This run uses the ASAP7 PDK with modified .lib files. The gates' delay, capacitance and power values were changed, so the results differ from those of the original ASAP7. The other PDK files (.lef, .gds, wire RC) are unchanged.

<file path="src/rtl/int_divmod_unit.sv">
// int_divmod_unit
// Iterative signed integer divide/modulo for the integer EX path.
// Radix-2 restoring division on operand magnitudes, one quotient bit per
// cycle, with C-style truncation sign fix-up applied on the last iteration.
//
// Ports:
//   clk          in   clock, rising edge
//   rst          in   synchronous reset, active-high
//   start        in   EX issues div/mod; held high while stalled
//   op_mod       in   0 = quotient, 1 = remainder (latched on accept)
//   dividend     in   signed numerator
//   divisor      in   signed denominator
//   stall        out  combinational; EX must hold its instruction
//   busy         out  high while iterating (RUN)
//   done         out  one-cycle pulse, result valid
//   result       out  quotient or remainder; held until next accept
//   div_by_zero  out  qualifies done; divisor was zero
//   state_dbg    out  current FSM state (IDLE=0, RUN=1, DONE=2)
//
// Handshake: an op is accepted on the edge where state is IDLE and start is
// high. stall is raised combinationally in that cycle and stays high through
// RUN, so EX holds start and operands until done. done is a single-cycle
// pulse in DONE with stall low; start is ignored in DONE, so a back-to-back
// op is accepted in the following IDLE cycle.
module int_divmod_unit #(
  parameter int WIDTH = 32
) (
  input  logic             clk,
  input  logic             rst,
  input  logic             start,
  input  logic             op_mod,
  input  logic [WIDTH-1:0] dividend,
  input  logic [WIDTH-1:0] divisor,
  output logic             stall,
  output logic             busy,
  output logic             done,
  output logic [WIDTH-1:0] result,
  output logic             div_by_zero,
  output logic [1:0]       state_dbg
);

  localparam int CW = $clog2(WIDTH);

  typedef enum logic [1:0] {
    IDLE = 2'd0,
    RUN  = 2'd1,
    DONE = 2'd2
  } state_t;

  state_t state, state_nxt;

  logic [WIDTH-1:0] rem_q;
  logic [WIDTH-1:0] quo_q;
  logic [WIDTH-1:0] dvs_q;
  logic [CW-1:0]    cnt_q;
  logic             mod_q;
  logic             neg_quo_q;
  logic             neg_rem_q;

  logic             accept;
  logic             divisor_zero;
  logic             last_iter;
  logic [WIDTH-1:0] dividend_mag;
  logic [WIDTH-1:0] divisor_mag;

  logic [WIDTH:0]   trial_shift;
  logic [WIDTH:0]   trial_diff;
  logic [WIDTH-1:0] rem_nxt;
  logic [WIDTH-1:0] quo_nxt;
  logic [WIDTH-1:0] quo_fixed;
  logic [WIDTH-1:0] rem_fixed;

  assign accept       = (state == IDLE) && start;
  assign divisor_zero = (divisor == '0);
  assign last_iter    = (cnt_q == CW'(WIDTH - 1));

  // Two's-complement magnitude; the most negative value maps onto itself,
  // which reads correctly as an unsigned magnitude.
  assign dividend_mag = dividend[WIDTH-1] ? -dividend : dividend;
  assign divisor_mag  = divisor[WIDTH-1]  ? -divisor  : divisor;

  // One restoring step. The shifted partial remainder is kept one bit wider
  // so the borrow of the trial subtraction lands in the top bit.
  always_comb begin
    trial_shift = {rem_q, quo_q[WIDTH-1]};
    trial_diff  = trial_shift - {1'b0, dvs_q};
    rem_nxt     = trial_shift[WIDTH-1:0];
    quo_nxt     = {quo_q[WIDTH-2:0], 1'b0};
    if (!trial_diff[WIDTH]) begin
      rem_nxt = trial_diff[WIDTH-1:0];
      quo_nxt = {quo_q[WIDTH-2:0], 1'b1};
    end
  end

  // Negating zero yields zero, so zero results never come out negative.
  assign quo_fixed = neg_quo_q ? -quo_nxt : quo_nxt;
  assign rem_fixed = neg_rem_q ? -rem_nxt : rem_nxt;

  always_ff @(posedge clk) begin
    if (rst) begin
      state <= IDLE;
    end else begin
      state <= state_nxt;
    end
  end

  always_comb begin
    state_nxt = state;
    case (state)
      IDLE: begin
        if (start) begin
          state_nxt = divisor_zero ? DONE : RUN;
        end
      end
      RUN: begin
        if (last_iter) begin
          state_nxt = DONE;
        end
      end
      DONE: begin
        state_nxt = IDLE;
      end
      default: begin
        state_nxt = IDLE;
      end
    endcase
  end

  always_ff @(posedge clk) begin
    if (rst) begin
      rem_q       <= '0;
      quo_q       <= '0;
      dvs_q       <= '0;
      cnt_q       <= '0;
      mod_q       <= 1'b0;
      neg_quo_q   <= 1'b0;
      neg_rem_q   <= 1'b0;
      result      <= '0;
      div_by_zero <= 1'b0;
    end else begin
      if (accept) begin
        if (divisor_zero) begin
          result      <= op_mod ? dividend : '1;
          div_by_zero <= 1'b1;
        end else begin
          rem_q       <= '0;
          quo_q       <= dividend_mag;
          dvs_q       <= divisor_mag;
          cnt_q       <= '0;
          mod_q       <= op_mod;
          neg_quo_q   <= dividend[WIDTH-1] ^ divisor[WIDTH-1];
          neg_rem_q   <= dividend[WIDTH-1];
          div_by_zero <= 1'b0;
        end
      end else if (state == RUN) begin
        rem_q <= rem_nxt;
        quo_q <= quo_nxt;
        cnt_q <= cnt_q + CW'(1);
        if (last_iter) begin
          result <= mod_q ? rem_fixed : quo_fixed;
        end
      end
    end
  end

  assign stall     = accept || (state == RUN);
  assign busy      = (state == RUN);
  assign done      = (state == DONE);
  assign state_dbg = state;

endmodule

</file>
<file path="config.mk">
export PLATFORM = asap7
export DESIGN_NAME = int_divmod_unit
export DESIGN_NICKNAME = d
export VERILOG_FILES = /design/src/rtl/int_divmod_unit.sv
export SDC_FILE = /design/constraint.sdc
export NUM_CORES = 1
export LEC_CHECK = 0
export BUFFER_PORTS_ARGS = -buffer_cell BUFx2_ASAP7_75t_R
export CAP_MARGIN = 5
export CORE_AREA = 1 1 22.3 33
export CORNER = WC
export DETAILED_ROUTE_END_ITERATION = 12
export DIE_AREA = 0 0 23.3 34
export SYNTH_ARGS = -nofsm -noshare
export SYNTH_HDL_FRONTEND = slang
export SYNTH_SLANG_ARGS = --single-unit
export WC_NLDM_LIB_FILES = /design/modified/asap7sc7p5t_AO_RVT_SS_nldm_211120.lib /design/modified/asap7sc7p5t_INVBUF_RVT_SS_nldm_220122.lib /design/modified/asap7sc7p5t_OA_RVT_SS_nldm_211120.lib /design/modified/asap7sc7p5t_SIMPLE_RVT_SS_nldm_211120.lib /design/modified/asap7sc7p5t_SEQ_RVT_SS_nldm_220123.lib
</file>
<file path="constraint.sdc">
# times in ps, capacitances in fF
create_clock -name clk -period 700 [get_ports clk]
set_input_delay 105 -clock clk [delete_from_list [all_inputs] [get_ports clk]]
set_output_delay 105 -clock clk [all_outputs]
set_load 5 [all_outputs]
</file>
<file path="asap7_excerpts/config.mk">
# Excerpt of asap7/config.mk
# A value set with ?= is a default, which the design's own settings replace.
export DONT_USE_CELLS          = *x1p*_ASAP7* *xp*_ASAP7*
export DONT_USE_CELLS          += SDF* ICG*
export IO_PLACER_H             ?= M4
export IO_PLACER_V             ?= M5
export MIN_ROUTING_LAYER       ?= M2
export MIN_CLK_ROUTING_LAYER   ?= M4
export MAX_ROUTING_LAYER       ?= M7
</file>
<file path="asap7_excerpts/tech.lef">
# Excerpt of asap7/lef/asap7_tech_1x_201209.lef
LAYER M1
  TYPE ROUTING ;
  DIRECTION VERTICAL ;
  PITCH 0.036 ;
  WIDTH 0.018 ;
END M1
LAYER M2
  TYPE ROUTING ;
  DIRECTION HORIZONTAL ;
  WIDTH 0.018 ;
  PITCH 0.045 0.036 ;
END M2
LAYER M3
  TYPE ROUTING ;
  DIRECTION VERTICAL ;
  PITCH 0.036 ;
  WIDTH 0.018 ;
END M3
LAYER M4
  TYPE ROUTING ;
  DIRECTION HORIZONTAL ;
  PITCH 0.048 ;
  WIDTH 0.024 ;
END M4
LAYER M5
  TYPE ROUTING ;
  DIRECTION VERTICAL ;
  PITCH 0.048 ;
  WIDTH 0.024 ;
END M5
LAYER M6
  TYPE ROUTING ;
  DIRECTION HORIZONTAL ;
  PITCH 0.064 ;
  WIDTH 0.032 ;
END M6
LAYER M7
  TYPE ROUTING ;
  DIRECTION VERTICAL ;
  PITCH 0.064 ;
  WIDTH 0.032 ;
  TYPE ROUTING ;
  DIRECTION VERTICAL ;
END M7
# Excerpt of asap7/lef/asap7sc7p5t_28_R_1x_220121a.lef
SITE asap7sc7p5t
  CLASS CORE ;
  SIZE 0.054 BY 0.270 ;
END asap7sc7p5t
</file>
<file path="asap7_excerpts/setRC.tcl">
# Excerpt of asap7/setRC.tcl
# kohm/um and fF/um, for estimates until the routed wires are extracted.
set_layer_rc -layer M2 -resistance 4.62311E-02 -capacitance 1.84542E-01
set_layer_rc -layer M3 -resistance 3.63251E-02 -capacitance 1.53955E-01
set_layer_rc -layer M4 -resistance 2.03083E-02 -capacitance 1.89434E-01
set_layer_rc -layer M5 -resistance 1.93005E-02 -capacitance 1.71593E-01
set_layer_rc -layer M6 -resistance 1.18619E-02 -capacitance 1.76146E-01
set_layer_rc -layer M7 -resistance 1.25311E-02 -capacitance 1.47030E-01
set_wire_rc -signal -resistance 3.23151E-02 -capacitance 1.73323E-01
set_wire_rc -clock -resistance 5.13971E-02 -capacitance 1.44549E-01
</file>
<file path="asap7_excerpts/modified/cells.lib">
/* Modified .lib (not the original ASAP7 values) */
/* Excerpt of the modified library that the flow read. It holds, for a selection of cell families,
   the type with the most instances after synthesis of run 1. Some cells of the worst setup path
   after synthesis of run 1 are included. Delay tables are given for some arcs of that path, cut to
   the rows and columns near its slews and loads. Where several tables fit an arc's edges, the
   slowest sets its delay; tables that set no delay on this path are left out. Further tables are
   examples, with their first few index points only. Units and nominal conditions, the same in each
   file, are given once. Everything else is left out. */
/* /design/modified/asap7sc7p5t_AO_RVT_SS_nldm_211120.lib (modified) */
library (asap7sc7p5t_AO_RVT_SS_nldm_211120) {
  delay_model : table_lookup;
  capacitive_load_unit (1,ff);
  leakage_power_unit : "1pW";
  time_unit : "1ps";
  voltage_unit : "1V";
  nom_voltage : 0.63;
  lu_table_template (delay_template_7x7_x1) {
    variable_1 : input_net_transition;
    variable_2 : total_output_net_capacitance;
  }
  power_lut_template (power_template_7x7_x1) {
    variable_1 : input_transition_time;
    variable_2 : total_output_net_capacitance;
  }
  cell (AO21x1_ASAP7_75t_R) {
    area : 0.08748;
    leakage_power () {
      value : 3717.68;
    }
    pin (Y) {
      direction : output;
      function : "(A1 * A2) + (B)";
      internal_power () {
        related_pin : "B";
        when : "(!A1 * !A2)";
        rise_power (power_template_7x7_x1) {
          index_1 ("5, 10");
          index_2 ("0.72, 1.44, 2.88");
          values ( \
            "0.155227, 0.160319, 0.16421", \
            "0.15073, 0.15602, 0.160279" \
          );
        }
      }
    }
    pin (A1) {
      direction : input;
      capacitance : 0.43733;
    }
    pin (A2) {
      direction : input;
      capacitance : 0.449014;
    }
    pin (B) {
      direction : input;
      capacitance : 0.44977;
    }
  }
  cell (AO21x2_ASAP7_75t_R) {
    area : 0.10206;
    pin (Y) {
      direction : output;
      function : "(A1 * A2) + (B)";
      timing () {
        related_pin : "B";
        timing_sense : positive_unate;
        timing_type : combinational;
        when : "(!A1 * A2)";
        cell_rise (delay_template_7x7_x1) {
          index_1 ("5, 10");
          index_2 ("1.44, 2.88, 5.76");
          values ( \
            "12.2055, 15.055, 20.3127", \
            "13.2272, 16.0537, 21.3039" \
          );
        }
      }
    }
    pin (A1) {
      direction : input;
      capacitance : 0.43771;
    }
    pin (A2) {
      direction : input;
      capacitance : 0.450233;
    }
    pin (B) {
      direction : input;
      capacitance : 0.450745;
    }
  }
}
/* /design/modified/asap7sc7p5t_INVBUF_RVT_SS_nldm_220122.lib (modified) */
library (asap7sc7p5t_INVBUF_RVT_SS_nldm_211120) {
  lu_table_template (delay_template_7x7_x1) {
    variable_1 : input_net_transition;
    variable_2 : total_output_net_capacitance;
  }
  cell (BUFx2_ASAP7_75t_R) {
    area : 0.0729;
    leakage_power () {
      value : 3300.33;
    }
    pin (Y) {
      direction : output;
      function : "A";
    }
    pin (A) {
      direction : input;
      capacitance : 0.552085;
    }
  }
  cell (BUFx3_ASAP7_75t_R) {
    area : 0.08748;
    pin (Y) {
      direction : output;
      function : "A";
      timing () {
        related_pin : "A";
        timing_sense : positive_unate;
        timing_type : combinational;
        cell_rise (delay_template_7x7_x1) {
          index_1 ("5, 10, 20, 40");
          index_2 ("1.44, 2.88, 5.76, 11.52");
          values ( \
            "11.2384, 13.2014, 16.6808, 23.2573", \
            "12.1601, 14.1147, 17.6009, 24.1804", \
            "14.1144, 16.0561, 19.5374, 26.1147", \
            "17.6013, 19.5653, 23.031, 29.6035" \
          );
        }
      }
    }
    pin (A) {
      direction : input;
      capacitance : 0.640601;
    }
  }
  cell (INVx1_ASAP7_75t_R) {
    area : 0.04374;
    leakage_power () {
      value : 1032.45;
    }
    pin (Y) {
      direction : output;
      function : "!A";
      timing () {
        related_pin : "A";
        timing_sense : negative_unate;
        timing_type : combinational;
        cell_rise (delay_template_7x7_x1) {
          index_1 ("5, 10");
          index_2 ("0.72, 1.44, 2.88");
          values ( \
            "9.04179, 13.3072, 21.7296", \
            "10.652, 14.9468, 23.3789" \
          );
        }
      }
    }
    pin (A) {
      direction : input;
      capacitance : 0.555615;
    }
  }
}
/* /design/modified/asap7sc7p5t_OA_RVT_SS_nldm_211120.lib (modified) */
library (asap7sc7p5t_OA_RVT_SS_nldm_211120) {
  lu_table_template (delay_template_7x7_x1) {
    variable_1 : input_net_transition;
    variable_2 : total_output_net_capacitance;
  }
  cell (OA21x2_ASAP7_75t_R) {
    area : 0.10206;
    leakage_power () {
      value : 4192.74;
    }
    pin (Y) {
      direction : output;
      function : "(A1 * B) + (A2 * B)";
      timing () {
        related_pin : "A1";
        timing_sense : positive_unate;
        timing_type : combinational;
        cell_rise (delay_template_7x7_x1) {
          index_1 ("10, 20");
          index_2 ("1.44, 2.88");
          values ( \
            "26.0173, 30.7817", \
            "28.8482, 33.5898" \
          );
        }
      }
    }
    pin (A1) {
      direction : input;
      capacitance : 0.554045;
    }
    pin (A2) {
      direction : input;
      capacitance : 0.586358;
    }
    pin (B) {
      direction : input;
      capacitance : 0.574137;
    }
  }
}
/* /design/modified/asap7sc7p5t_SIMPLE_RVT_SS_nldm_211120.lib (modified) */
library (asap7sc7p5t_SIMPLE_RVT_SS_nldm_211120) {
  lu_table_template (delay_template_7x7_x1) {
    variable_1 : input_net_transition;
    variable_2 : total_output_net_capacitance;
  }
  power_lut_template (power_template_7x7_x1) {
    variable_1 : input_transition_time;
    variable_2 : total_output_net_capacitance;
  }
  cell (AND2x2_ASAP7_75t_R) {
    area : 0.08748;
    leakage_power () {
      value : 5759.07;
    }
    pin (Y) {
      direction : output;
      function : "(A * B)";
      timing () {
        related_pin : "B";
        timing_sense : positive_unate;
        timing_type : combinational;
        cell_rise (delay_template_7x7_x1) {
          index_1 ("10, 20, 40");
          index_2 ("1.44, 2.88");
          values ( \
            "17.4889, 20.8413", \
            "19.3888, 22.7321", \
            "23.1012, 26.4308" \
          );
        }
      }
    }
    pin (A) {
      direction : input;
      capacitance : 0.451971;
    }
    pin (B) {
      direction : input;
      capacitance : 0.495292;
    }
  }
  cell (MAJx2_ASAP7_75t_R) {
    area : 0.13122;
    leakage_power () {
      value : 4977.7;
    }
    pin (Y) {
      direction : output;
      function : "(A * B) + (A * C) + (B * C)";
      timing () {
        related_pin : "A";
        timing_sense : positive_unate;
        timing_type : combinational;
        cell_rise (delay_template_7x7_x1) {
          index_1 ("5, 10, 20");
          index_2 ("1.44, 2.88, 5.76");
          values ( \
            "19.6602, 23.3117, 29.635", \
            "20.6059, 24.2473, 30.5783", \
            "22.5881, 26.2215, 32.5405" \
          );
        }
      }
    }
    pin (A) {
      direction : input;
      capacitance : 0.522527;
    }
    pin (B) {
      direction : input;
      capacitance : 0.983456;
    }
    pin (C) {
      direction : input;
      capacitance : 0.829664;
    }
  }
  cell (NAND2x1_ASAP7_75t_R) {
    area : 0.08748;
    leakage_power () {
      value : 1744.03;
    }
    pin (Y) {
      direction : output;
      function : "(!A) + (!B)";
      timing () {
        related_pin : "A";
        timing_sense : negative_unate;
        timing_type : combinational;
        cell_rise (delay_template_7x7_x1) {
          index_1 ("5, 10, 20");
          index_2 ("0.72, 1.44");
          values ( \
            "7.39714, 9.74267", \
            "8.20966, 10.5753", \
            "9.95788, 12.3092" \
          );
        }
      }
    }
    pin (A) {
      direction : input;
      capacitance : 1.06363;
    }
    pin (B) {
      direction : input;
      capacitance : 1.06311;
    }
  }
  cell (NOR2x1_ASAP7_75t_R) {
    area : 0.08748;
    leakage_power () {
      value : 3191.97;
    }
    pin (Y) {
      direction : output;
      function : "(!A * !B)";
      timing () {
        related_pin : "B";
        timing_sense : negative_unate;
        timing_type : combinational;
        cell_rise (delay_template_7x7_x1) {
          index_1 ("5, 10, 20");
          index_2 ("0.72, 1.44");
          values ( \
            "8.16656, 11.3459", \
            "9.04205, 12.2357", \
            "11.0642, 14.2356" \
          );
        }
      }
    }
    pin (A) {
      direction : input;
      capacitance : 1.01542;
    }
    pin (B) {
      direction : input;
      capacitance : 1.03211;
    }
  }
  cell (OR3x1_ASAP7_75t_R) {
    area : 0.08748;
    leakage_power () {
      value : 2415.5;
    }
    pin (Y) {
      direction : output;
      function : "(A) + (B) + (C)";
      timing () {
        related_pin : "C";
        timing_sense : positive_unate;
        timing_type : combinational;
        cell_fall (delay_template_7x7_x1) {
          index_1 ("10, 20, 40");
          index_2 ("0.72, 1.44, 2.88, 5.76");
          values ( \
            "26.5699, 29.8876, 35.3167, 44.6099", \
            "27.7739, 31.0865, 36.5035, 45.792", \
            "29.9769, 33.2855, 38.6841, 47.9954" \
          );
        }
      }
    }
    pin (A) {
      direction : input;
      capacitance : 0.472294;
    }
    pin (B) {
      direction : input;
      capacitance : 0.439377;
    }
    pin (C) {
      direction : input;
      capacitance : 0.439825;
    }
  }
  cell (XNOR2x2_ASAP7_75t_R) {
    area : 0.16038;
    leakage_power () {
      value : 4690.34;
    }
    pin (Y) {
      direction : output;
      function : "(A * B) + (!A * !B)";
      timing () {
        related_pin : "A";
        timing_sense : positive_unate;
        timing_type : combinational;
        when : "B";
        cell_rise (delay_template_7x7_x1) {
          index_1 ("5, 10");
          index_2 ("1.44, 2.88");
          values ( \
            "23.8472, 28.2482", \
            "24.8368, 29.2394" \
          );
        }
      }
      internal_power () {
        related_pin : "B";
        when : "!A";
        rise_power (power_template_7x7_x1) {
          index_1 ("5, 10");
          index_2 ("1.44, 2.88");
          values ( \
            "0.466837, 0.473497", \
            "0.462565, 0.469085" \
          );
        }
      }
    }
    pin (A) {
      direction : input;
      capacitance : 0.811972;
    }
    pin (B) {
      direction : input;
      capacitance : 0.772912;
    }
  }
}
/* /design/modified/asap7sc7p5t_SEQ_RVT_SS_nldm_220123.lib (modified) */
library (asap7sc7p5t_SEQ_RVT_SS_nldm_220123) {
  lu_table_template (delay_template_7x7) {
    variable_1 : input_net_transition;
    variable_2 : total_output_net_capacitance;
  }
  power_lut_template (passive_power_template_7x1) {
    variable_1 : input_transition_time;
  }
  cell (DFFHQNx1_ASAP7_75t_R) {
    area : 0.2916;
    leakage_power () {
      value : 4690.88;
    }
    pin (QN) {
      direction : output;
      function : "IQN";
      timing () {
        related_pin : "CLK";
        timing_sense : non_unate;
        timing_type : rising_edge;
        cell_rise (delay_template_7x7) {
          index_1 ("5, 10, 20");
          index_2 ("0.72, 1.44, 2.88");
          values ( \
            "51.6701, 57.401, 66.7851", \
            "53.0254, 58.7524, 68.1409", \
            "55.7855, 61.5088, 70.8938" \
          );
        }
      }
    }
    pin (CLK) {
      direction : input;
      capacitance : 0.388575;
      internal_power () {
        when : "(!D * !QN)";
        fall_power (passive_power_template_7x1) {
          index_1 ("5, 10, 20");
          values ( \
            "0.681466, 0.67829, 0.672104" \
          );
        }
      }
    }
    pin (D) {
      direction : input;
      capacitance : 0.456512;
    }
    ff (IQN,IQNN) {
      clocked_on : "CLK";
      next_state : "!D";
    }
  }
}
</file>
Results with the modified .lib:
### Yosys cells after proc, flatten, opt, wreduce, memory -nomap -nowiden

Index checks and enable logic that the tools add are counted.
Widths: inputs -> output; s select.

| operators by class | value |
|---|---|
| eq/ne operators | 7 |
| bitwise logic cells | 2 |
| reductions and logical operators | 10 |
| muxes and demuxes | 26 |
| $add $sub $neg | 6 |

Operators by type and width:

| kind | number |
|---|---|
| $mux 32 | 17 |
| $neg 32->32 | 4 |
| $sub 33x32->33 | 1 |
| $logic_not 32->1 | 1 |
| $mux 5 | 3 |
| $mux 2 | 3 |
| $reduce_and 2->1 | 3 |
| $add 5x1->5 const B | 1 |
| $eq 5x5->1 const B | 1 |
| $ne 2x1->1 const B | 2 |
| $ne 2x2->1 const B | 2 |
| $pmux 2 s2 | 1 |
| $reduce_bool 2->1 | 2 |
| $reduce_and 3->1 | 1 |
| $eq 2x1->1 const B | 1 |
| $eq 2x2->1 const B | 1 |
| $logic_not 2->1 | 1 |
| $mux 1 | 2 |
| $logic_and 1x1->1 | 1 |
| $logic_or 1x1->1 | 1 |
| $not 1->1 | 1 |
| $xor 1x1->1 | 1 |

| word-level totals | value |
|---|---|
| register bits after elaboration | 139 |
| logic and storage cells | 61 |
| bits of input ports | 68 |

### Longest topological paths before layout

Gate-level depths: netlist of run 1.

| depth | value |
|---|---|
| depth after elaboration | 8 |
| depth in mapped cells | 20 |
| mapped depth without buffers | 16 |

### Worst setup path before layout of run 1

No wires, ideal clock.

| timing path | value |
|---|---|
| path kind | in2reg |
| from | input port divisor[4] |
| to | register result[27] |
| buffers on the path | 3 |
| setup time | 20.6 ps |
| arrival | 594.3 ps |
| setup slack | 85.0 ps |
| cell stages on the path | 16 |
| cell sequence | OR5x1 -> OR5x1 -> OR5x1 -> OR3x1 -> OR3x1 -> OR4x1 -> OR4x1 -> OR3x1 -> BUFx3 -> NOR2x1 -> AO21x2 -> AND2x2 -> BUFx3 -> BUFx6f -> AND4x1 -> OA21x2 |

| between the ends | value |
|---|---|
| longest elaborated chain between the ends | 3 |

RTL lines:

| item | RTL line | text |
|---|---|---|
| start: declaration | 33 | `input logic [WIDTH-1:0] divisor,` |
| $logic_not 32->1 | 74 | `assign divisor_zero = (divisor == '0);` |
| $ne 2x1->1 (no line) | -- |  |
| $reduce_and 3->1 (no line) | -- |  |
| end signal: assignment | 143 | `result <= op_mod ? dividend : '1;` |
| end signal: assignment | 160 | `result <= mod_q ? rem_fixed : quo_fixed;` |
| end: declaration | 37 | `output logic [WIDTH-1:0] result,` |

No other way between the ends.
A chain may end at the register's enable or synchronous reset.

### Final worst setup path of run 1

| timing path | value |
|---|---|
| from | register dvs_q[24] |
| to | register result[21] |

| between the ends | value |
|---|---|
| longest elaborated chain between the ends | 8 |
| elaborated cells between the ends (all ways) | 11 |
| classes of those cells | add/sub: 3; mux: 8 |

RTL lines:

| item | RTL line | text |
|---|---|---|
| start: declaration | 54 | `logic [WIDTH-1:0] dvs_q;` |
| start signal: assignment | 148 | `dvs_q <= divisor_mag;` |
| $sub 33x32->33 (*) | 86 | `trial_diff = trial_shift - {1'b0, dvs_q};` |
| $mux 1 / $mux 32 (equally long branches) | 89 | `if (!trial_diff[WIDTH]) begin` |
| $neg 32->32, on equally long branches | 96, 97 |  |
| $mux 32, on equally long branches | 96, 97 |  |
| $mux 32 (*) | 160 |  |
| $mux 32 (*) | 159 | `if (last_iter) begin` |
| $mux 32 (*) | 155 | `end else if (state == RUN) begin` |
| $mux 32 (*) | 141 | `if (accept) begin` |

Mark *: on every way between the ends. The rest lies on a longest branch, timed or not. The select of a mux whose other input is x is not followed.

### Cells and area after synthesis of run 1, for the excerpt's cell types

Cells by type:

| cell type | number | total area (µm²) |
|---|---|---|
| AO21x1 | 167 | 14.609 |
| DFFHQNx1 | 139 | 40.532 |
| OA21x2 | 134 | 13.676 |
| NAND2x1 | 126 | 11.022 |
| XNOR2x2 | 125 | 20.048 |
| BUFx2 | 122 | 8.894 |
| AND2x2 | 114 | 9.973 |
| INVx1 | 104 | 4.549 |
| NOR2x1 | 77 | 6.736 |
| OR3x1 | 70 | 6.124 |
| MAJx2 | 11 | 1.443 |
| BUFx3 | 2 | 0.175 |
| AO21x2 | 1 | 0.102 |
| types not in the excerpt (29) | 504 | 62.650 |
| total | 1696 | 200.533 |

### Slew, load and delay along the worst setup path after synthesis of run 1

No wires, ideal clock.

| launch | value |
|---|---|
| path kind | in2reg |
| arrival at the input port | 105.0 ps |

Arc by arc:

| cell type | pins | edges | input slew (ps) | load (fF) | arc delay (ps) | arrival at the output (ps) |
|---|---|---|---|---|---|---|
| OR5x1 | E to Y | fall to fall | 0.0 | 2.49 | 50.9 | 155.9 |
| OR5x1 | E to Y | fall to fall | 27.0 | 2.49 | 54.0 | 209.9 |
| OR5x1 | E to Y | fall to fall | 27.0 | 1.92 | 51.4 | 261.3 |
| OR3x1 | B to Y | fall to fall | 23.5 | 2.09 | 33.6 | 294.8 |
| OR3x1 | C to Y | fall to fall | 19.4 | 2.54 | 35.2 | 330.0 |
| OR4x1 | D to Y | fall to fall | 22.0 | 2.54 | 44.4 | 374.4 |
| OR4x1 | D to Y | fall to fall | 24.6 | 2.46 | 44.4 | 418.8 |
| OR3x1 | C to Y | fall to fall | 24.1 | 0.64 | 27.9 | 446.6 |
| BUFx3 | A to Y | fall to fall | 10.8 | 5.04 | 17.9 | 464.5 |
| NOR2x1 | B to Y | fall to rise | 12.6 | 0.45 | 8.4 | 472.8 |
| AO21x2 | B to Y | rise to rise | 9.8 | 3.37 | 16.9 | 489.7 |
| AND2x2 | B to Y | rise to rise | 17.5 | 2.78 | 22.0 | 511.8 |
| BUFx3 | A to Y | rise to rise | 16.5 | 4.78 | 17.7 | 529.4 |
| BUFx6f | A to Y | rise to rise | 15.0 | 9.46 | 16.8 | 546.3 |
| AND4x1 | B to Y | rise to rise | 14.8 | 0.55 | 24.7 | 570.9 |
| OA21x2 | A1 to Y | rise to rise | 12.2 | 0.46 | 23.4 | 594.3 |

| at the end point | value |
|---|---|
| arrival | 594.3 ps |
| required time | 679.4 ps |
| setup slack | 85.0 ps |

Results with the modified .lib:
==> flow_summary.yaml, run 1 <==
outcome:
  status: "finished, final reports clean"
pwr:
  power.density_nw_per_um2: 11800
  p_leak_nw: 5410
  vdd_drop_max_mv: 4.83
placement:
  port_buffers: 105
  gp_congestion: 0.587
  dp_slack_ps: 27.3
  post-dp-hpwl_um: 4390
sta:
  finalMaxSlewViolations: 0
  skew_ps: 5.70
  finalSetupTns_ps: 0
  fmax_mhz: 1550
  tightestPinTransition_ps: 242
  final-setup-viol-count: 0
  min_period_over_period_pct: 92.2
  rsz0062_at_grt: "false"
  maxSlewHeadroom_pct: 24.4
  final.min_clock_period_ps: 645
  hold_viol_final: 0
  setup_slack_ps: 54.6
worst_setup_path:
  max_stage_delay_ps: 76
  worstPathCellList: "XNOR2x2 -> AND4x1 -> AND2x2 -> OA211x2 -> AO221x1 -> OR2x2 -> OA21x2 -> OR4x1 -> AO32x1 -> OR4x1 -> OA31x2 -> XNOR2x1 -> OA222x2 -> OA211x2"
  worstSetupPathType: "reg2reg"
  reg2reg_setup_slack_ps: 55
  worst_setup_path_end_kind: "register"
  required_ps: 749
  startpoint: "dvs_q[24]$_SDFFE_PP0P_"
  crit_fanout: 16
  reg2regPathDepth: 14
  worst_ep_arrival_time_ps: 694
  critPathLaunchType: "register"
  worstReg2RegEnd: "result[21]$_SDFFE_PP0P_"
  r2r_start: "dvs_q[24]$_SDFFE_PP0P_"
  crit_path_end: "result[21]$_SDFFE_PP0P_"
  slowest_stage: "DFFHQNx1"
global_route:
  grt_max_degree: 55
  grt_use_total_pct: 8.34
  grt_pass1_wl_um: 8200
  grt.overflow.total: 0
  grt_pass1_vias: 14600
clock_tree:
  hold_buffers: 0
  clk_latency_ps: 60
  cts_resized: 0
  cts_root_buf: "BUFx8"
  cts_setup_buffers: 0
  clock-sinks: 139
  cts_tree: "built"
  cts_buffers: 17
  htreeDepth: 4
  clkTransAtPathRegs_ps: 9
  ctsLongestPathBuffers: 2
logic_synthesis:
  synth_seq_cells: 139
  synthSimpleGateAreaFrac_pct: 26.6
  syn_nets: 1765
  syn_area_um2: 201
  ys.warnings.count: 1
  ys_seq_area_share_pct: 20.2
  synth_cell_types: 42
  synth_ff_type: "DFFHQNx1"
  syn_area_per_cell_um2: 0.118
  yosys.area_share.adder_pct: 0.822
  synth_xor_area_share_pct: 14.2
  synth-compound-area-share_pct: 31.3
  synth_comb_area_leader: "compound AO/OA/AOI/OAI gates"
  synthArstFlopShare_pct: 0
  synthCells: 1696
finish:
  register_area_um2: 40.5
  nets: 1808
  diodes: 0
  num-fill-cells: 3185
  multi_input_area_um2: 146
  areaGrowthSynthToFinish_pct: 8.20
  drive_above_1_share_pct: 45.2
drt:
  vias: 16000
  drt-wirelength-per-cell_um: 2.81
  drtIter0Drc: 407
  postRouteAntennaNets: 0
  viasPerCell: 8.04
  firstDrtPassIters: 5
  drc: 0
  wl_um: 5580
flow_run:
  max_cap_violations: 0
floorplanning:
  core-area_um2: 676
  die_h_um: 34
  dieArea_um2: 792
  die_x_um: 23.3
  rows: 118
  boundaryPins: 106
  start_util_pct: 29.7
hold_path:
  hold_class: "reg2reg"
stage by stage:
| stage | instances | utilization (%) | total power, mW | hold slack [ps] | instance area [µm²] |
|---|---|---|---|---|---|
| 3_5_place_dp | 1956 | 31.0 | 2.21 | 52.6 | 210 |
| 5_1_grt | 1987 | 32.1 | 2.61 | 55.2 | 217 |
| 2_1_floorplan | 1696 | - | 2.06 | 49.9 | 201 |
| 4_1_cts | 1987 | 32.1 | 2.55 | 52.6 | 217 |
| 6_report | 1987 | 32.1 | 2.55 | 51.8 | 217 |
| 3_3_place_gp | 1956 | 31.0 | 2.20 | 52.8 | 210 |
registers in the layout (all words and copies together), names as in the netlist:
register and count:
cnt_q 5, rem_q 32, div_by_zero 1, mod_q 1, quo_q 32, result 32, dvs_q 32, neg_rem_q 1
state_dbg 2, neg_quo_q 1
kinds of logic after synthesis:
kind of cell               count (synthesis)
AOI/OAI and AO/OA                        558
xor gates and xnor gates                 177
adders and majority gates                 12
buffers and inverters                    229
DFF                                      139
and+or+nand+nor                          581
worst max-delay path: cells and delay by family (launching register included):
kind,cells,cell delay (ps)
compound gates,7,301
xor+xnor,2,81
flops,1,76
simple gates,5,170
where the power goes:
part,switching (mW),total (mW),internal (mW)
combinational,0.744,1.85,1.10
clock,0.0857,0.341,0.255
sequential,0.0278,0.361,0.333
total,0.857,2.55,1.69
synthesized netlist by cell type, types with 7 or more instances:
cell type	count	area [µm²]
XOR2x2	51	8.18
AOI21x1	9	1.05
INVx1	104	4.55
OA22x2	7	1.02
AO211x2	9	2.10
AND2x2	114	9.97
AO22x1	10	1.31
XNOR2x2	125	20.0
BUFx2	122	8.89
OA21x2	134	13.7
AOI211x1	10	1.75
AND3x1	67	5.86
OA211x2	112	13.1
OR2x2	26	2.27
AO21x1	167	14.6
NAND2x1	126	11.0
OR5x1	9	1.05
OAI21x1	33	3.85
NAND3x1	8	1.28
AO31x2	9	2.10
AO32x1	24	2.80
NOR2x1	77	6.74
AO221x1	12	1.75
MAJx2	11	1.44
DFFHQNx1	139	40.5
OR3x1	70	6.12
OR4x1	25	2.55
AND4x1	45	4.59
OAI22x1	7	1.02
AND5x1	8	0.933
worst min-delay path by stage:
stage,from,end,depth (start not counted)
after global placement,div_by_zero$_SDFFE_PP0P_,div_by_zero$_SDFFE_PP0P_,1
final,div_by_zero$_SDFFE_PP0P_,div_by_zero$_SDFFE_PP0P_,1
after floorplan,div_by_zero$_SDFFE_PP0P_,div_by_zero$_SDFFE_PP0P_,1
after CTS,div_by_zero$_SDFFE_PP0P_,div_by_zero$_SDFFE_PP0P_,1
after detailed placement,div_by_zero$_SDFFE_PP0P_,div_by_zero$_SDFFE_PP0P_,1
after global routing,div_by_zero$_SDFFE_PP0P_,div_by_zero$_SDFFE_PP0P_,1
placed cells by master, fill, tap and decap left out, types with 70 or more instances in the layout:
cell	netlist	final
BUFx2	122	141
OA211x2	112	112
NOR2x1	77	77
AND2x2	114	114
INVx1	104	103
XNOR2x2	125	125
DFFHQNx1	139	139
NAND2x1	126	126
OR3x1	70	70
AO21x1	167	166
OA21x2	134	134
area by class of cell:
cell class / instances / area share [%]
sequential: 139 / 18.7
clock inverter: 5 / 0.181
multi-input combinational: 1328 / 67.4
tap: 236 / 3.17
inverter: 104 / 2.12
timing repair buffer: 149 / 5.23
clock buffer: 26 / 3.22
per-layer routing:
layer / wire [µm] / GRT usage, % / vias to the layer above
M1: - / - / 6123
M3: 3020 / 18.9 / 800
M6: 0 / 0 / 0
M5: 197 / 2.51 / 0
M7: 0 / 0 / -
M4: 386 / 1.82 / 111
M2: 1980 / 16.9 / 8947
No activity file was read; power rests on OpenSTA's default activity.
==> run 2, diff against run 1 <==
==> constraint.sdc (replaced) <==
# times in ps, capacitances in fF
create_clock -name clk -period 830 [get_ports clk]
set_input_delay 124.5 -clock clk [delete_from_list [all_inputs] [get_ports clk]]
set_output_delay 124.5 -clock clk [all_outputs]
set_load 5 [all_outputs]
Results with the modified .lib:
==> run 2 against run 1 <==
Final cell count is 0.91% lower; clock skew is 4.8 ps higher; setup slack better by 81 ps; cell area is 0.90% lower; global-route usage is 0.15 points lower; sequential power is 15% lower; power is 18% lower; largest power group unchanged; worst hold slack better by 0.94 ps.
==> flow_summary.yaml, run 2 (synthesis results as in run 1) <==
outcome:
  status: "finished, final reports clean"
global_route:
  grt_max_degree: 70
  grt_pass1_wl_um: 8110
  grt_use_total_pct: 8.19
  grt_pass1_vias: 14300
  grt.overflow.total: 0
sta:
  final-setup-viol-count: 0
  finalSetupTns_ps: 0
  min_period_over_period_pct: 83.7
  fmax_mhz: 1440
  maxSlewHeadroom_pct: 38.3
  rsz0062_at_grt: "false"
  final.min_clock_period_ps: 694
  hold_viol_final: 0
  tightestPinTransition_ps: 198
  finalMaxSlewViolations: 0
  skew_ps: 10.5
clock_tree:
  clock-sinks: 139
  cts_tree: "built"
  clkTransAtPathRegs_ps: 10
  cts_setup_buffers: 0
  clk_latency_ps: 64
  cts_root_buf: "BUFx8"
  hold_buffers: 0
  cts_buffers: 17
  htreeDepth: 4
  ctsLongestPathBuffers: 2
  cts_resized: 0
drt:
  postRouteAntennaNets: 0
  vias: 15800
  wl_um: 5490
  drtIter0Drc: 400
  viasPerCell: 8.04
  drc: 0
  firstDrtPassIters: 6
  drt-wirelength-per-cell_um: 2.79
worst_setup_path:
  worstPathCellList: "BUFx2 -> OR5x1 -> OR5x1 -> OR5x1 -> OR3x1 -> OR3x1 -> OR4x1 -> OR4x1 -> OR3x1 -> BUFx2 -> NAND2x1 -> BUFx3 -> OA21x2 -> AO21x1 -> OA21x2 -> NOR2x1"
  reg2regPathDepth: 14
  reg2reg_setup_slack_ps: 139
  critPathLaunchType: "input port"
  worst_ep_arrival_time_ps: 740
  startpoint: "divisor[3]"
  max_stage_delay_ps: 58
  slowest_stage: "OR5x1"
  required_ps: 876
  worstSetupPathType: "in2reg"
  worst_setup_path_end_kind: "register"
  crit_fanout: 43
  r2r_start: "rem_q[6]$_SDFFE_PP0P_"
hold_path:
  hold_class: "reg2reg"
  min_from: "div_by_zero$_SDFFE_PP0P_"
  hold-path-cell-count: 1
pwr:
  sequentialPowerShare_pct: 14.6
  p_leak_nw: 5330
  pwr-share-comb_pct: 72.3
  vdd_drop_max_mv: 3.83
  p_clk_share_pct: 13.1
  p_switching_uw: 708
  swShare_pct: 33.6
  power.density_nw_per_um2: 9780
  internal_power_mw: 1.39
floorplanning:
  start_util_pct: 29.7
  die_x_um: 23.3
  core-area_um2: 676
  boundaryPins: 106
  die_h_um: 34
  dieArea_um2: 792
  rows: 118
finish:
  areaGrowthSynthToFinish_pct: 7.23
  nets: 1789
  fin_util_pct: 31.8
  postLayoutCellArea_um2: 215
  layout_common_cells: "AO21x1 (166), DFFHQNx1 (139), OA21x2 (134)"
  fin_cells: 1969
  diodes: 0
  drive_above_1_share_pct: 44.6
  final_common_cell: "AO21x1"
flow_run:
  max_cap_violations: 0
placement:
  place_area_um2: 208
  dp_cells: 1937
  port_buffers: 105
  gp_congestion: 0.576
  post-dp-hpwl_um: 4270
-- run 2: cell types whose count changed in the layout (fill, tap and decap cells not counted) --
cell / change
BUFx2: -14
INVx5: +2
BUFx10: -1
BUFx6f: -3
INVx3: -2
BUFx12f: -1
BUFx3: -1
BUFx8: -2
INVx4: +4
-- run 2: worst max-delay path, delay by kind of cell --
kind,cells,cell delay [ps]
buf+inv,3,91
simple gates,10,400
compound gates,3,83
-- run 2: final timing paths --
| path | end |
|---|---|
| min | div_by_zero$_SDFFE_PP0P_ |
| min reg2reg | div_by_zero$_SDFFE_PP0P_ |
| max | quo_q[29]$_SDFFE_PP0P_ |
| max reg2reg | result[31]$_SDFFE_PP0P_ |
-- run 2: power groups by stage --
stage | clock [mW] | combinational [mW] | sequential, mW
after CTS | 0.278 | 1.52 | 0.306
after detailed placement | 0 | 1.51 | 0.309
after floorplan | 0 | 1.43 | 0.303
after global placement | 0 | 1.51 | 0.309
after global routing | 0.283 | 1.56 | 0.307
final | 0.276 | 1.52 | 0.306
-- run 2: area by class of cell --
type / instances / area [µm²]
clock inverters: 9 / 0.802
fillers: 3204 / 461
multi-input cells: 1328 / 146
clock buffers: 23 / 6.37
repair buffers: 130 / 9.59
flip-flops and latches: 139 / 40.5
inverters: 104 / 4.59
well taps: 236 / 6.88
-- run 2: through the flow --
| step | total power [mW] | worst slack, ps | hold slack (ps) |
|---|---|---|---|
| CTS | 2.10 | 143 | 53.4 |
| global placement | 1.82 | 93.3 | 52.6 |
| detailed placement | 1.82 | 86.8 | 53.4 |
| floorplan | 1.73 | 196 | 49.9 |
| global route | 2.15 | 117 | 56.2 |
| finish | 2.10 | 136 | 52.7 |
-- run 2: routing by layer --
layer / routed length (µm) / track usage, % / vias up
M2: 1990 / 16.8 / 8924
M1: - / - / 6087
M5: 156 / 2.05 / 0
M6: 0 / 0 / 0
M7: 0 / 0 / -
M3: 2990 / 18.8 / 741
M4: 355 / 1.65 / 86
==> run 3, diff against run 2 <==
--- a/config.mk
+++ b/config.mk
@@ -5,12 +5,13 @@
 export SDC_FILE = /design/constraint.sdc
 export NUM_CORES = 1
 export LEC_CHECK = 0
+export ABC_AREA = 1
 export BUFFER_PORTS_ARGS = -buffer_cell BUFx2_ASAP7_75t_R
 export CAP_MARGIN = 5
-export CORE_AREA = 1 1 22.3 33
+export CORE_AREA = 1 1 22.8 33.8
 export CORNER = WC
 export DETAILED_ROUTE_END_ITERATION = 12
-export DIE_AREA = 0 0 23.3 34
+export DIE_AREA = 0 0 23.8 34.8
 export SYNTH_ARGS = -nofsm -noshare
 export SYNTH_HDL_FRONTEND = slang
 export SYNTH_SLANG_ARGS = --single-unit
==> constraint.sdc (replaced) <==
# times in ps, capacitances in fF
create_clock -name clk -period 594 [get_ports clk]
set_input_delay 89.1 -clock clk [delete_from_list [all_inputs] [get_ports clk]]
set_output_delay 89.1 -clock clk [all_outputs]
set_load 5 [all_outputs]
Results with the modified .lib:
==> run 3 against run 2 <==
Cell area rose by 5.7%; setup slack got worse by 78 ps; worst hold slack worse by 3.5 ps; clock-buffer cell count rose by 8; non-clock buffer count up 5; global-route usage down 0.35 points; utilization increased by 0.15 points; routed wire length is 1.5% lower; register-to-register slack got worse by 81 ps; sequential cell count is the same.
==> flow_summary.yaml, run 3 <==
outcome:
  status: "finished, final reports clean"
sta:
  whs_ps: 49.2
  maxSlewHeadroom_pct: 26.5
  fmax_mhz: 1870
  hold_viol_final: 0
  tightestPinTransition_ps: 235
  finalSetupTns_ps: 0
  final.min_clock_period_ps: 536
  rsz0062_at_grt: "false"
  min_period_over_period_pct: 90.2
  setup_slack_ps: 58.0
  finalMaxSlewViolations: 0
  skew_ps: 5.36
  final-setup-viol-count: 0
worst_setup_path:
  worstReg2RegEnd: "result[24]$_SDFFE_PP0P_"
  required_ps: 633
  r2r_start: "quo_q[31]$_SDFFE_PP0P_"
  crit_fanout: 19
  worstSetupPathType: "reg2reg"
  startpoint: "quo_q[31]$_SDFFE_PP0P_"
  reg2reg_setup_slack_ps: 58
  reg2regPathDepth: 24
  worst_ep_arrival_time_ps: 575
  critPathLaunchType: "register"
  crit_path_end: "result[24]$_SDFFE_PP0P_"
  worst_setup_path_end_kind: "register"
floorplanning:
  die_x_um: 23.8
  boundaryPins: 106
  dieArea_um2: 828
  rows: 121
  start_util_pct: 29.6
  core-area_um2: 711
  die_h_um: 34.8
drt:
  drtIter0Drc: 198
  vias: 15900
  wl_um: 5410
  drt-wirelength-per-cell_um: 2.43
  drc: 0
  firstDrtPassIters: 4
  postRouteAntennaNets: 0
  viasPerCell: 7.13
logic_synthesis:
  syn_area_um2: 210
  ys.warnings.count: 1
  synth_cell_types: 44
  synthCells: 1916
  synth_most_common_cell: "NAND2x1"
  synth_top_cell_by_area: "DFFHQNx1"
  synth_ff_type: "DFFHQNx1"
  synth.area.top_cells: "DFFHQNx1 (19%), NAND2x1 (12%), AOI21x1 (11%)"
  synthArstFlopShare_pct: 0
  synth_seq_cells: 139
  syn_area_per_cell_um2: 0.110
  yosys-top-cells-count: "NAND2x1 (287), AO21x1 (249), INVx1 (228)"
  ys_seq_area_share_pct: 19.3
  synth_top_cell_area_share_pct: 19.3
  syn_nets: 1985
placement:
  post-dp-hpwl_um: 4410
  port_buffers: 105
  dp_slack_ps: 57.0
  place_area_um2: 220
  gp_congestion: 0.614
finish:
  nets: 2041
  postLayoutCellArea_um2: 227
  final_common_cell: "NAND2x1"
  drive_above_1_share_pct: 24.1
  layout_common_cells: "NAND2x1 (287), AO21x1 (248), INVx1 (225)"
  diodes: 0
  areaGrowthSynthToFinish_pct: 7.95
clock_tree:
  hold_buffers: 0
  cts_buffers: 17
  htreeDepth: 4
  cts_tree: "built"
  cts_root_buf: "BUFx8"
  clock-sinks: 139
  clkTransAtPathRegs_ps: 9
  cts_setup_buffers: 0
  ctsLongestPathBuffers: 2
  clk_latency_ps: 59
  cts_resized: 0
flow_run:
  max_cap_violations: 0
global_route:
  busiest_layer: "M3"
  grtUsagem3_pct: 18.3
  grt_use_total_pct: 7.84
  grt_pass1_wl_um: 8190
  grt_max_degree: 66
  grt_pass1_vias: 14900
  grt.overflow.total: 0
  use_m2_pct: 15.8
  use_m4_pct: 1.57
hold_path:
  hold_class: "in2reg"
run 3: kinds of logic (layout without fill, tap and decap cells):
| logic type | after synthesis | after routing | synth area share [%] |
|---|---|---|---|
| flops | 139 | 139 | 19.3 |
| buf+inv | 342 | 411 | 8.81 |
| simple gates | 735 | 735 | 33.3 |
| fa+ha+maj | 4 | 4 | 0.284 |
| compound gates | 594 | 594 | 30.5 |
| xor+xnor | 102 | 102 | 7.92 |
run 3: worst min-delay path by stage:
stage | start | end | slack [ps] | depth (start not counted)
floorplan | cnt_q[1]$_SDFFE_PP0P_ | cnt_q[1]$_SDFFE_PP0P_ | 54 | 1
global placement | cnt_q[1]$_SDFFE_PP0P_ | cnt_q[1]$_SDFFE_PP0P_ | 55 | 1
detailed placement | cnt_q[1]$_SDFFE_PP0P_ | cnt_q[1]$_SDFFE_PP0P_ | 56 | 1
CTS | divisor[0] | dvs_q[0]$_SDFFE_PP0P_ | 46 | 2
global route | divisor[0] | dvs_q[0]$_SDFFE_PP0P_ | 46 | 2
finish | divisor[0] | dvs_q[0]$_SDFFE_PP0P_ | 49 | 2
run 3: through the flow:
stage / util (%) / instances
CTS: 32.0 / 2227
floorplan: - / 1916
finish: 32.0 / 2227
global placement: 30.9 / 2195
detailed placement: 30.9 / 2195
global route: 32.0 / 2227
run 3: area by class of cell:
type                       count  area, µm²
fill                        3406        484
timing repair buffer         135       10.0
sequential                   139       40.5
clock inverter                 1     0.0729
tap                          242       7.06
multi-input combinational   1435        151
clock buffer                  31       7.09
inverter                     244       11.0
run 3: layer usage:
| layer | vias to the layer above | routed length, µm |
|---|---|---|
| M6 | 0 | 0 |
| M1 | 6364 | - |
| M2 | 8721 | 1880 |
| M7 | - | 0 |
| M4 | 109 | 368 |
| M5 | 2 | 133 |
| M3 | 675 | 3020 |
run 3: worst max-delay path, cell delays in order, from the launching register on:
cell and delay [ps]:
DFFHQNx1 78, NAND2x1 20, INVx1 16, FAx1 28
NAND3x1 14, AOI21x1 16, NAND2x1 11, AOI21x1 12
OAI21x1 24, NAND2x1 25, NAND2x2 23, NAND2x2 50
BUFx2 34, NAND2x2 8, NAND2x2 17, AND2x2 22
NAND2x1 7, NOR2x1 17, AOI21x1 14, NOR2x1 22
AO21x1 19, NAND2x1 8, NAND2x1 8, NAND2x1 6
AOI21x1 8
Power of run 3 is not shown: default switching activity piles up to over one toggle a cycle in this logic, so the estimate is an artifact.
